### src/rtl/coin_acceptor_if.sv
// coin_acceptor_if: coin sensor, enable, vend/refund request and status bundle
interface coin_acceptor_if #(parameter int CREDIT_W = 9);
  logic [3:0]          coin_in;
  logic                enable;
  logic                vend_req;
  logic [CREDIT_W-1:0] vend_price;
  logic                refund_req;
  logic [CREDIT_W-1:0] credit;
  logic                coin_rej;
  logic                vend_ok;
  logic                vend_fail;
  logic                refund_valid;
  logic [CREDIT_W-1:0] refund_amt;
  logic                busy;
  modport master (
    output coin_in, enable, vend_req, vend_price, refund_req,
    input  credit, coin_rej, vend_ok, vend_fail, refund_valid, refund_amt, busy
  );
  modport slave (
    input  coin_in, enable, vend_req, vend_price, refund_req,
    output credit, coin_rej, vend_ok, vend_fail, refund_valid, refund_amt, busy
  );
endinterface

### src/rtl/coin_acceptor.sv
// coin_acceptor: synchronised coin detection, saturating credit, vend and refund service
module coin_acceptor #(
  parameter int CREDIT_W   = 9,
  parameter int MAX_CREDIT = 300,
  parameter int VAL0       = 10,
  parameter int VAL1       = 20,
  parameter int VAL2       = 50,
  parameter int VAL3       = 100
) (
  input logic clk,
  input logic rst,
  coin_acceptor_if.slave bus
);
  typedef enum logic [1:0] {IDLE, VEND, REFUND} state_t;
  localparam logic [CREDIT_W:0] V0   = (CREDIT_W+1)'(VAL0);
  localparam logic [CREDIT_W:0] V1   = (CREDIT_W+1)'(VAL1);
  localparam logic [CREDIT_W:0] V2   = (CREDIT_W+1)'(VAL2);
  localparam logic [CREDIT_W:0] V3   = (CREDIT_W+1)'(VAL3);
  localparam logic [CREDIT_W:0] VMAX = (CREDIT_W+1)'(MAX_CREDIT);
  state_t state_q, state_d;
  logic [3:0] sync1_q, sync2_q, dly_q, edge_w;
  logic [CREDIT_W-1:0] credit_q, credit_d, price_q, price_d, refund_amt_q, refund_amt_d;
  logic coin_rej_q, coin_rej_d, vend_ok_q, vend_ok_d, vend_fail_q, vend_fail_d;
  logic refund_valid_q, refund_valid_d;
  logic multi, coin_ok;
  logic [CREDIT_W:0] coin_val, sum;
  assign edge_w   = sync2_q & ~dly_q;
  assign multi    = (edge_w & (edge_w - 4'd1)) != 4'd0;
  assign coin_val = edge_w[0] ? V0 : edge_w[1] ? V1 : edge_w[2] ? V2 : edge_w[3] ? V3 : '0;
  // Sum one bit wider than credit so the saturation test cannot wrap
  assign sum      = {1'b0, credit_q} + coin_val;
  assign coin_ok  = |edge_w && !multi && bus.enable && state_q == IDLE && sum <= VMAX;
  assign coin_rej_d = |edge_w && !coin_ok;
  always_comb begin
    state_d        = state_q;
    credit_d       = coin_ok ? sum[CREDIT_W-1:0] : credit_q;
    price_d        = price_q;
    vend_ok_d      = 1'b0;
    vend_fail_d    = 1'b0;
    refund_valid_d = 1'b0;
    refund_amt_d   = refund_amt_q;
    unique case (state_q)
      IDLE: begin
        if (bus.refund_req) state_d = REFUND;
        else if (bus.vend_req) begin
          state_d = VEND;
          price_d = bus.vend_price;
        end
      end
      VEND: begin
        state_d = IDLE;
        if (credit_q >= price_q) begin
          credit_d  = credit_q - price_q;
          vend_ok_d = 1'b1;
        end else vend_fail_d = 1'b1;
      end
      REFUND: begin
        state_d        = IDLE;
        refund_amt_d   = credit_q;
        refund_valid_d = 1'b1;
        credit_d       = '0;
      end
      default: state_d = IDLE;
    endcase
  end
  // Sensor flops reset high so a coin held through reset is not counted
  always_ff @(posedge clk or posedge rst) begin
    if (rst) begin
      sync1_q        <= '1;
      sync2_q        <= '1;
      dly_q          <= '1;
      state_q        <= IDLE;
      credit_q       <= '0;
      price_q        <= '0;
      refund_amt_q   <= '0;
      coin_rej_q     <= 1'b0;
      vend_ok_q      <= 1'b0;
      vend_fail_q    <= 1'b0;
      refund_valid_q <= 1'b0;
    end else begin
      sync1_q        <= bus.coin_in;
      sync2_q        <= sync1_q;
      dly_q          <= sync2_q;
      state_q        <= state_d;
      credit_q       <= credit_d;
      price_q        <= price_d;
      refund_amt_q   <= refund_amt_d;
      coin_rej_q     <= coin_rej_d;
      vend_ok_q      <= vend_ok_d;
      vend_fail_q    <= vend_fail_d;
      refund_valid_q <= refund_valid_d;
    end
  end
  assign bus.credit       = credit_q;
  assign bus.coin_rej     = coin_rej_q;
  assign bus.vend_ok      = vend_ok_q;
  assign bus.vend_fail    = vend_fail_q;
  assign bus.refund_valid = refund_valid_q;
  assign bus.refund_amt   = refund_amt_q;
  assign bus.busy         = state_q != IDLE;
endmodule

### src/flat_wrapper.sv
// flat-port wrapper written by rule: the top's interface ports become plain ports
module coin_acceptor_flat 
#(
  parameter int CREDIT_W   = 9,
  parameter int MAX_CREDIT = 300,
  parameter int VAL0       = 10,
  parameter int VAL1       = 20,
  parameter int VAL2       = 50,
  parameter int VAL3       = 100
)
  (clk, rst, bus_coin_in, bus_enable, bus_vend_req, bus_vend_price, bus_refund_req, bus_credit, bus_coin_rej, bus_vend_ok, bus_vend_fail, bus_refund_valid, bus_refund_amt, bus_busy);
  coin_acceptor_if #(.CREDIT_W(CREDIT_W)) bus_i ();
  input logic clk;
  input logic rst;
  input wire logic [$bits(bus_i.coin_in)-1:0] bus_coin_in;
  input wire logic [$bits(bus_i.enable)-1:0] bus_enable;
  input wire logic [$bits(bus_i.vend_req)-1:0] bus_vend_req;
  input wire logic [$bits(bus_i.vend_price)-1:0] bus_vend_price;
  input wire logic [$bits(bus_i.refund_req)-1:0] bus_refund_req;
  output wire logic [$bits(bus_i.credit)-1:0] bus_credit;
  output wire logic [$bits(bus_i.coin_rej)-1:0] bus_coin_rej;
  output wire logic [$bits(bus_i.vend_ok)-1:0] bus_vend_ok;
  output wire logic [$bits(bus_i.vend_fail)-1:0] bus_vend_fail;
  output wire logic [$bits(bus_i.refund_valid)-1:0] bus_refund_valid;
  output wire logic [$bits(bus_i.refund_amt)-1:0] bus_refund_amt;
  output wire logic [$bits(bus_i.busy)-1:0] bus_busy;
  assign bus_i.coin_in = bus_coin_in;
  assign bus_i.enable = bus_enable;
  assign bus_i.vend_req = bus_vend_req;
  assign bus_i.vend_price = bus_vend_price;
  assign bus_i.refund_req = bus_refund_req;
  assign bus_credit = bus_i.credit;
  assign bus_coin_rej = bus_i.coin_rej;
  assign bus_vend_ok = bus_i.vend_ok;
  assign bus_vend_fail = bus_i.vend_fail;
  assign bus_refund_valid = bus_i.refund_valid;
  assign bus_refund_amt = bus_i.refund_amt;
  assign bus_busy = bus_i.busy;
  coin_acceptor #(.CREDIT_W(CREDIT_W), .MAX_CREDIT(MAX_CREDIT), .VAL0(VAL0), .VAL1(VAL1), .VAL2(VAL2), .VAL3(VAL3)) u_core (.clk(clk), .rst(rst), .bus(bus_i));
endmodule
### config.mk
export PLATFORM = asap7
export DESIGN_NAME = coin_acceptor_flat
export DESIGN_NICKNAME = d
export VERILOG_FILES = /design/src/rtl/coin_acceptor_if.sv /design/src/rtl/coin_acceptor.sv /design/src/flat_wrapper.sv
export SDC_FILE = /design/constraint.sdc
export NUM_CORES = 1
export LEC_CHECK = 0
export BUFFER_PORTS_ARGS = -buffer_cell BUFx2_ASAP7_75t_R
export CAP_MARGIN = 15
export CORE_MARGIN = 2.5
export CORE_UTILIZATION = 42
export CORNER = TC
export CTS_BUF_LIST = BUFx16f_ASAP7_75t_R
export DETAILED_ROUTE_END_ITERATION = 8
export PLACE_DENSITY = 0.74
export SLEW_MARGIN = 15
export SYNTH_ARGS = -nofsm -noshare
export SYNTH_HDL_FRONTEND = slang
export SYNTH_SLANG_ARGS = --single-unit
### constraint.sdc
# times in ps, capacitances in fF
create_clock -name clk -period 530 [get_ports clk]
set_input_delay 106 -clock clk [delete_from_list [all_inputs] [get_ports clk]]
set_output_delay 106 -clock clk [all_outputs]
set_load 1 [all_outputs]
==> results.sh <==
export IMPL_syn_inst=295
export IMPL_rows=36
export IMPL_grt_pass1_wl_mm=1.34
export IMPL_drt_iter0_drc=102
export IMPL_p_leak_nw=34.2
export IMPL_vdd_drop_max_mv=2.87
export IMPL_ctsResizeCount=0
export IMPL_die_y_microns=15.0
export IMPL_drv_cap=0
export IMPL_path_clk_slew_ps=12
export IMPL_synth_top_area_share_pct=40.5
export IMPL_netlist_top_cell_by_area="DFFASRHQNx1"
export IMPL_synth_compound_area_share_pct=23.6
export IMPL_synthXorXnorAreaFrac_pct=8.48
export IMPL_antenna_left=0
export IMPL_viasPerCell=6.40
export IMPL_yosys_top_cells_area="DFFASRHQNx1 (40%), OA21x2 (4.8%), AO21x1 (4.6%), NAND2x1 (4.4%), INVx1 (4.0%)"
export IMPL_clock_latency_ps=42
export IMPL_grt_overflow=0
export IMPL_worst_pin_slew_ps=212
export IMPL_drcViolationCount=0
export IMPL_synth_seq_area_share_pct=40.5
export IMPL_status="completed"
export IMPL_fin_setup_tns_ps=0
export IMPL_powerDensity_nw_per_um2=8380
export IMPL_crit_buf_inv=2
export IMPL_slowest_stage="DFFASRHQNx1"
export IMPL_dr_pass1_iters=4
export IMPL_synth_cell_type_count=37
export IMPL_hp_class="register to register"
export IMPL_cts_buffers=5
export IMPL_core_sq_um=96.6
export IMPL_gp_congestion=0.573
export IMPL_crit_top_cell="MAJx2"
export IMPL_initial_core_util_pct=43.6
export IMPL_holdBufCountCts=0
export IMPL_cp_data_arrival_time_ps=492
export IMPL_io_pins=41
export IMPL_diodes=0
export IMPL_maxSlewViolCount=0
export IMPL_period_share_pct=88.6
export IMPL_cts_tree="done"
export IMPL_rsz0062_at_grt="no"
export IMPL_hold_viol=0
export IMPL_max_freq_mhz=2130
export IMPL_finalClockSkew_ps=3.53
export IMPL_nets=395
export IMPL_cp_required_ps=552
export IMPL_syn_to_final_growth_pct=19.0
export IMPL_io_buffer_count=40
export IMPL_synth_comb_area_leader="compound AO/OA/AOI/OAI gates"
export IMPL_synth_seq_cells=45
export IMPL_cpPeakStageDelay_ps=57
export IMPL_p_total_mw=0.420
export IMPL_crit_type="register to register"
export IMPL_synth_fa_ha_area_share_pct=3.95
export IMPL_cts_max_level=2
export IMPL_synth_flop_cell="DFFASRHQNx1"
export IMPL_setup_viol_count_final=0
export IMPL_first_global_vias=2647
export IMPL_min_period_ps=469
export IMPL_async_flop_share_pct=100
export IMPL_grt_usage_pct=4.43
export IMPL_yosys_area_share_simple_pct=15.4
export IMPL_relSlewSlack_pct=33.8
export IMPL_route_detailed_wl_per_inst_microns=1.86
export IMPL_die_w_microns=15.0
export IMPL_drt_wl_total_microns=830
export IMPL_crit_family="adder cells"
export IMPL_die_area_sq_um=225
export IMPL_post_cts_setup_buffers=0
export IMPL_clockRootBuffer="BUFx16f"
export IMPL_crit_path_end_kind="register"
export IMPL_vias=2863
export IMPL_dp_hpwl_microns=659
export IMPL_drive_gt1_share_pct=34.4
export IMPL_clock_sinks=45
export IMPL_cp_max_fo=9
export IMPL_crit_path_cell_trace="INVx1 > NOR2x1 > FAx1 > INVx1 > FAx1 > MAJx2 > MAJx2 > MAJx2 > MAJx2 > OAI21x1 > AOI221x1 > NOR2x1 > AND2x2 > AO221x1"
export IMPL_grt_max_degree=46
export IMPL_ys_warn_count=1
export IMPL_synth_cell_area_sq_um=42.1
export IMPL_cts_buffer_depth=2
export IMPL_critPathLaunchType="register"
export IMPL_syn_avg_cell_area_sq_um=0.143
export IMPL_fillerInstances=521
==> cells by family after synthesis <==
| group | count (synthesis) |
|---|---|
| flip-flops | 45 |
| adder cells (fa/ha/maj) | 11 |
| AND/OR/NAND/NOR | 71 |
| XOR/XNOR | 22 |
| other | 1 |
| AO/OA/AOI/OAI | 86 |
| buffers and inverters | 59 |
==> metal layers <==
metal	vias up	wire, microns	track usage, %
M2	1592	301	9.76
M7	-	0	0
M4	20	93	1.99
M5	0	33	1.34
M1	1100	-	-
M6	0	0	0
M3	151	401	8.56
==> worst paths after layout <==
kind / from / to / cells after the start / slack (ps)
setup / recovery: u_core.bus.credit[0] / u_core.bus.credit[5] / 14 / 61
hold / removal: u_core.sync1_q[2] / u_core.sync2_q[2] / 1 / 47
setup reg to reg: u_core.bus.credit[0] / u_core.bus.credit[5] / 14 / 61
hold reg to reg: u_core.sync1_q[2] / u_core.sync2_q[2] / 1 / 47
max in group asynchronous: rst / u_core.dly_q[2] / 2 / 324
min in group asynchronous: rst / u_core.price_q[3] / 2 / 111
==> final cells by class <==
cell class / count / area (sq um) / share of cell area [%]
clock buffer: 5 / 1.60 / 3.20
clock inverter: 3 / 0.452 / 0.902
inverter: 45 / 2.16 / 4.30
multi-input combinational: 190 / 21.7 / 43.3
sequential: 45 / 17.1 / 34.0
tap: 72 / 2.10 / 4.19
tie: 45 / 1.97 / 3.93
timing repair buffer: 42 / 3.09 / 6.17
==> report_power, final <==
group | internal (mW) | switching, mW | leakage [nW] | total, mW
combinational | 0.0939 | 0.0826 | 23.6 | 0.177
clock | 0.0678 | 0.0420 | 2.83 | 0.110
sequential | 0.108 | 0.0257 | 7.78 | 0.134
==> registers in the layout, indices dropped and copies added (netlist names) <==
signal / count
u_core.bus.refund_amt: 9
u_core.bus.refund_valid: 1
u_core.price_q: 9
u_core.state_q: 2
u_core.sync1_q: 4
u_core.bus.credit: 9
u_core.bus.vend_fail: 1
u_core.sync2_q: 4
u_core.bus.vend_ok: 1
u_core.dly_q: 4
u_core.bus.coin_rej: 1
==> layout by cell type, fill, tap and decap left out, types with 2 or more instances in the layout <==
| cell | instances |
|---|---|
| INVx2 | 4 |
| XNOR2x1 | 3 |
| OR2x2 | 9 |
| NAND2x1 | 21 |
| FAx1 | 3 |
| INVx1 | 38 |
| NAND2x2 | 2 |
| OA21x2 | 20 |
| NOR2x1 | 9 |
| INVx3 | 3 |
| BUFx2 | 40 |
| AND3x1 | 4 |
| AO21x1 | 22 |
| OR4x1 | 3 |
| AO221x1 | 8 |
| AOI22x1 | 5 |
| AND2x2 | 8 |
| AO22x1 | 4 |
| BUFx16f | 5 |
| DFFASRHQNx1 | 45 |
| AO32x1 | 11 |
| XOR2x2 | 9 |
| OAI21x1 | 4 |
| AOI221x1 | 2 |
| MAJx2 | 8 |
| BUFx3 | 2 |
| TIEHIx1 | 45 |
| AOI21x1 | 5 |
| INVx4 | 2 |
| AO211x2 | 2 |
| XNOR2x2 | 10 |
| OR3x1 | 13 |
==> metrics by stage <==
stage	util (%)	hold slack (ps)	cell area [sq um]	setup WS [ps]	cells
final	51.9	46.5	50.1	60.7	447
after global routing	51.9	47.7	50.1	47.6	447
after CTS	51.9	47.2	50.1	66.1	447
after detailed placement	49.8	47.2	48.1	65.5	439
after global placement	49.8	46.8	48.1	78.1	439
after floorplan	-	46.6	44.0	93.5	339
==> cells in the mapped netlist (9+ instances only) <==
master,instances
AO21x1,22
AO32x1,11
BUFx2,11
DFFASRHQNx1,45
INVx1,39
NAND2x1,21
NOR2x1,9
OA21x2,20
OR2x2,9
OR3x1,13
XNOR2x2,10
XOR2x2,9
Power figures use the tool's default switching activity.
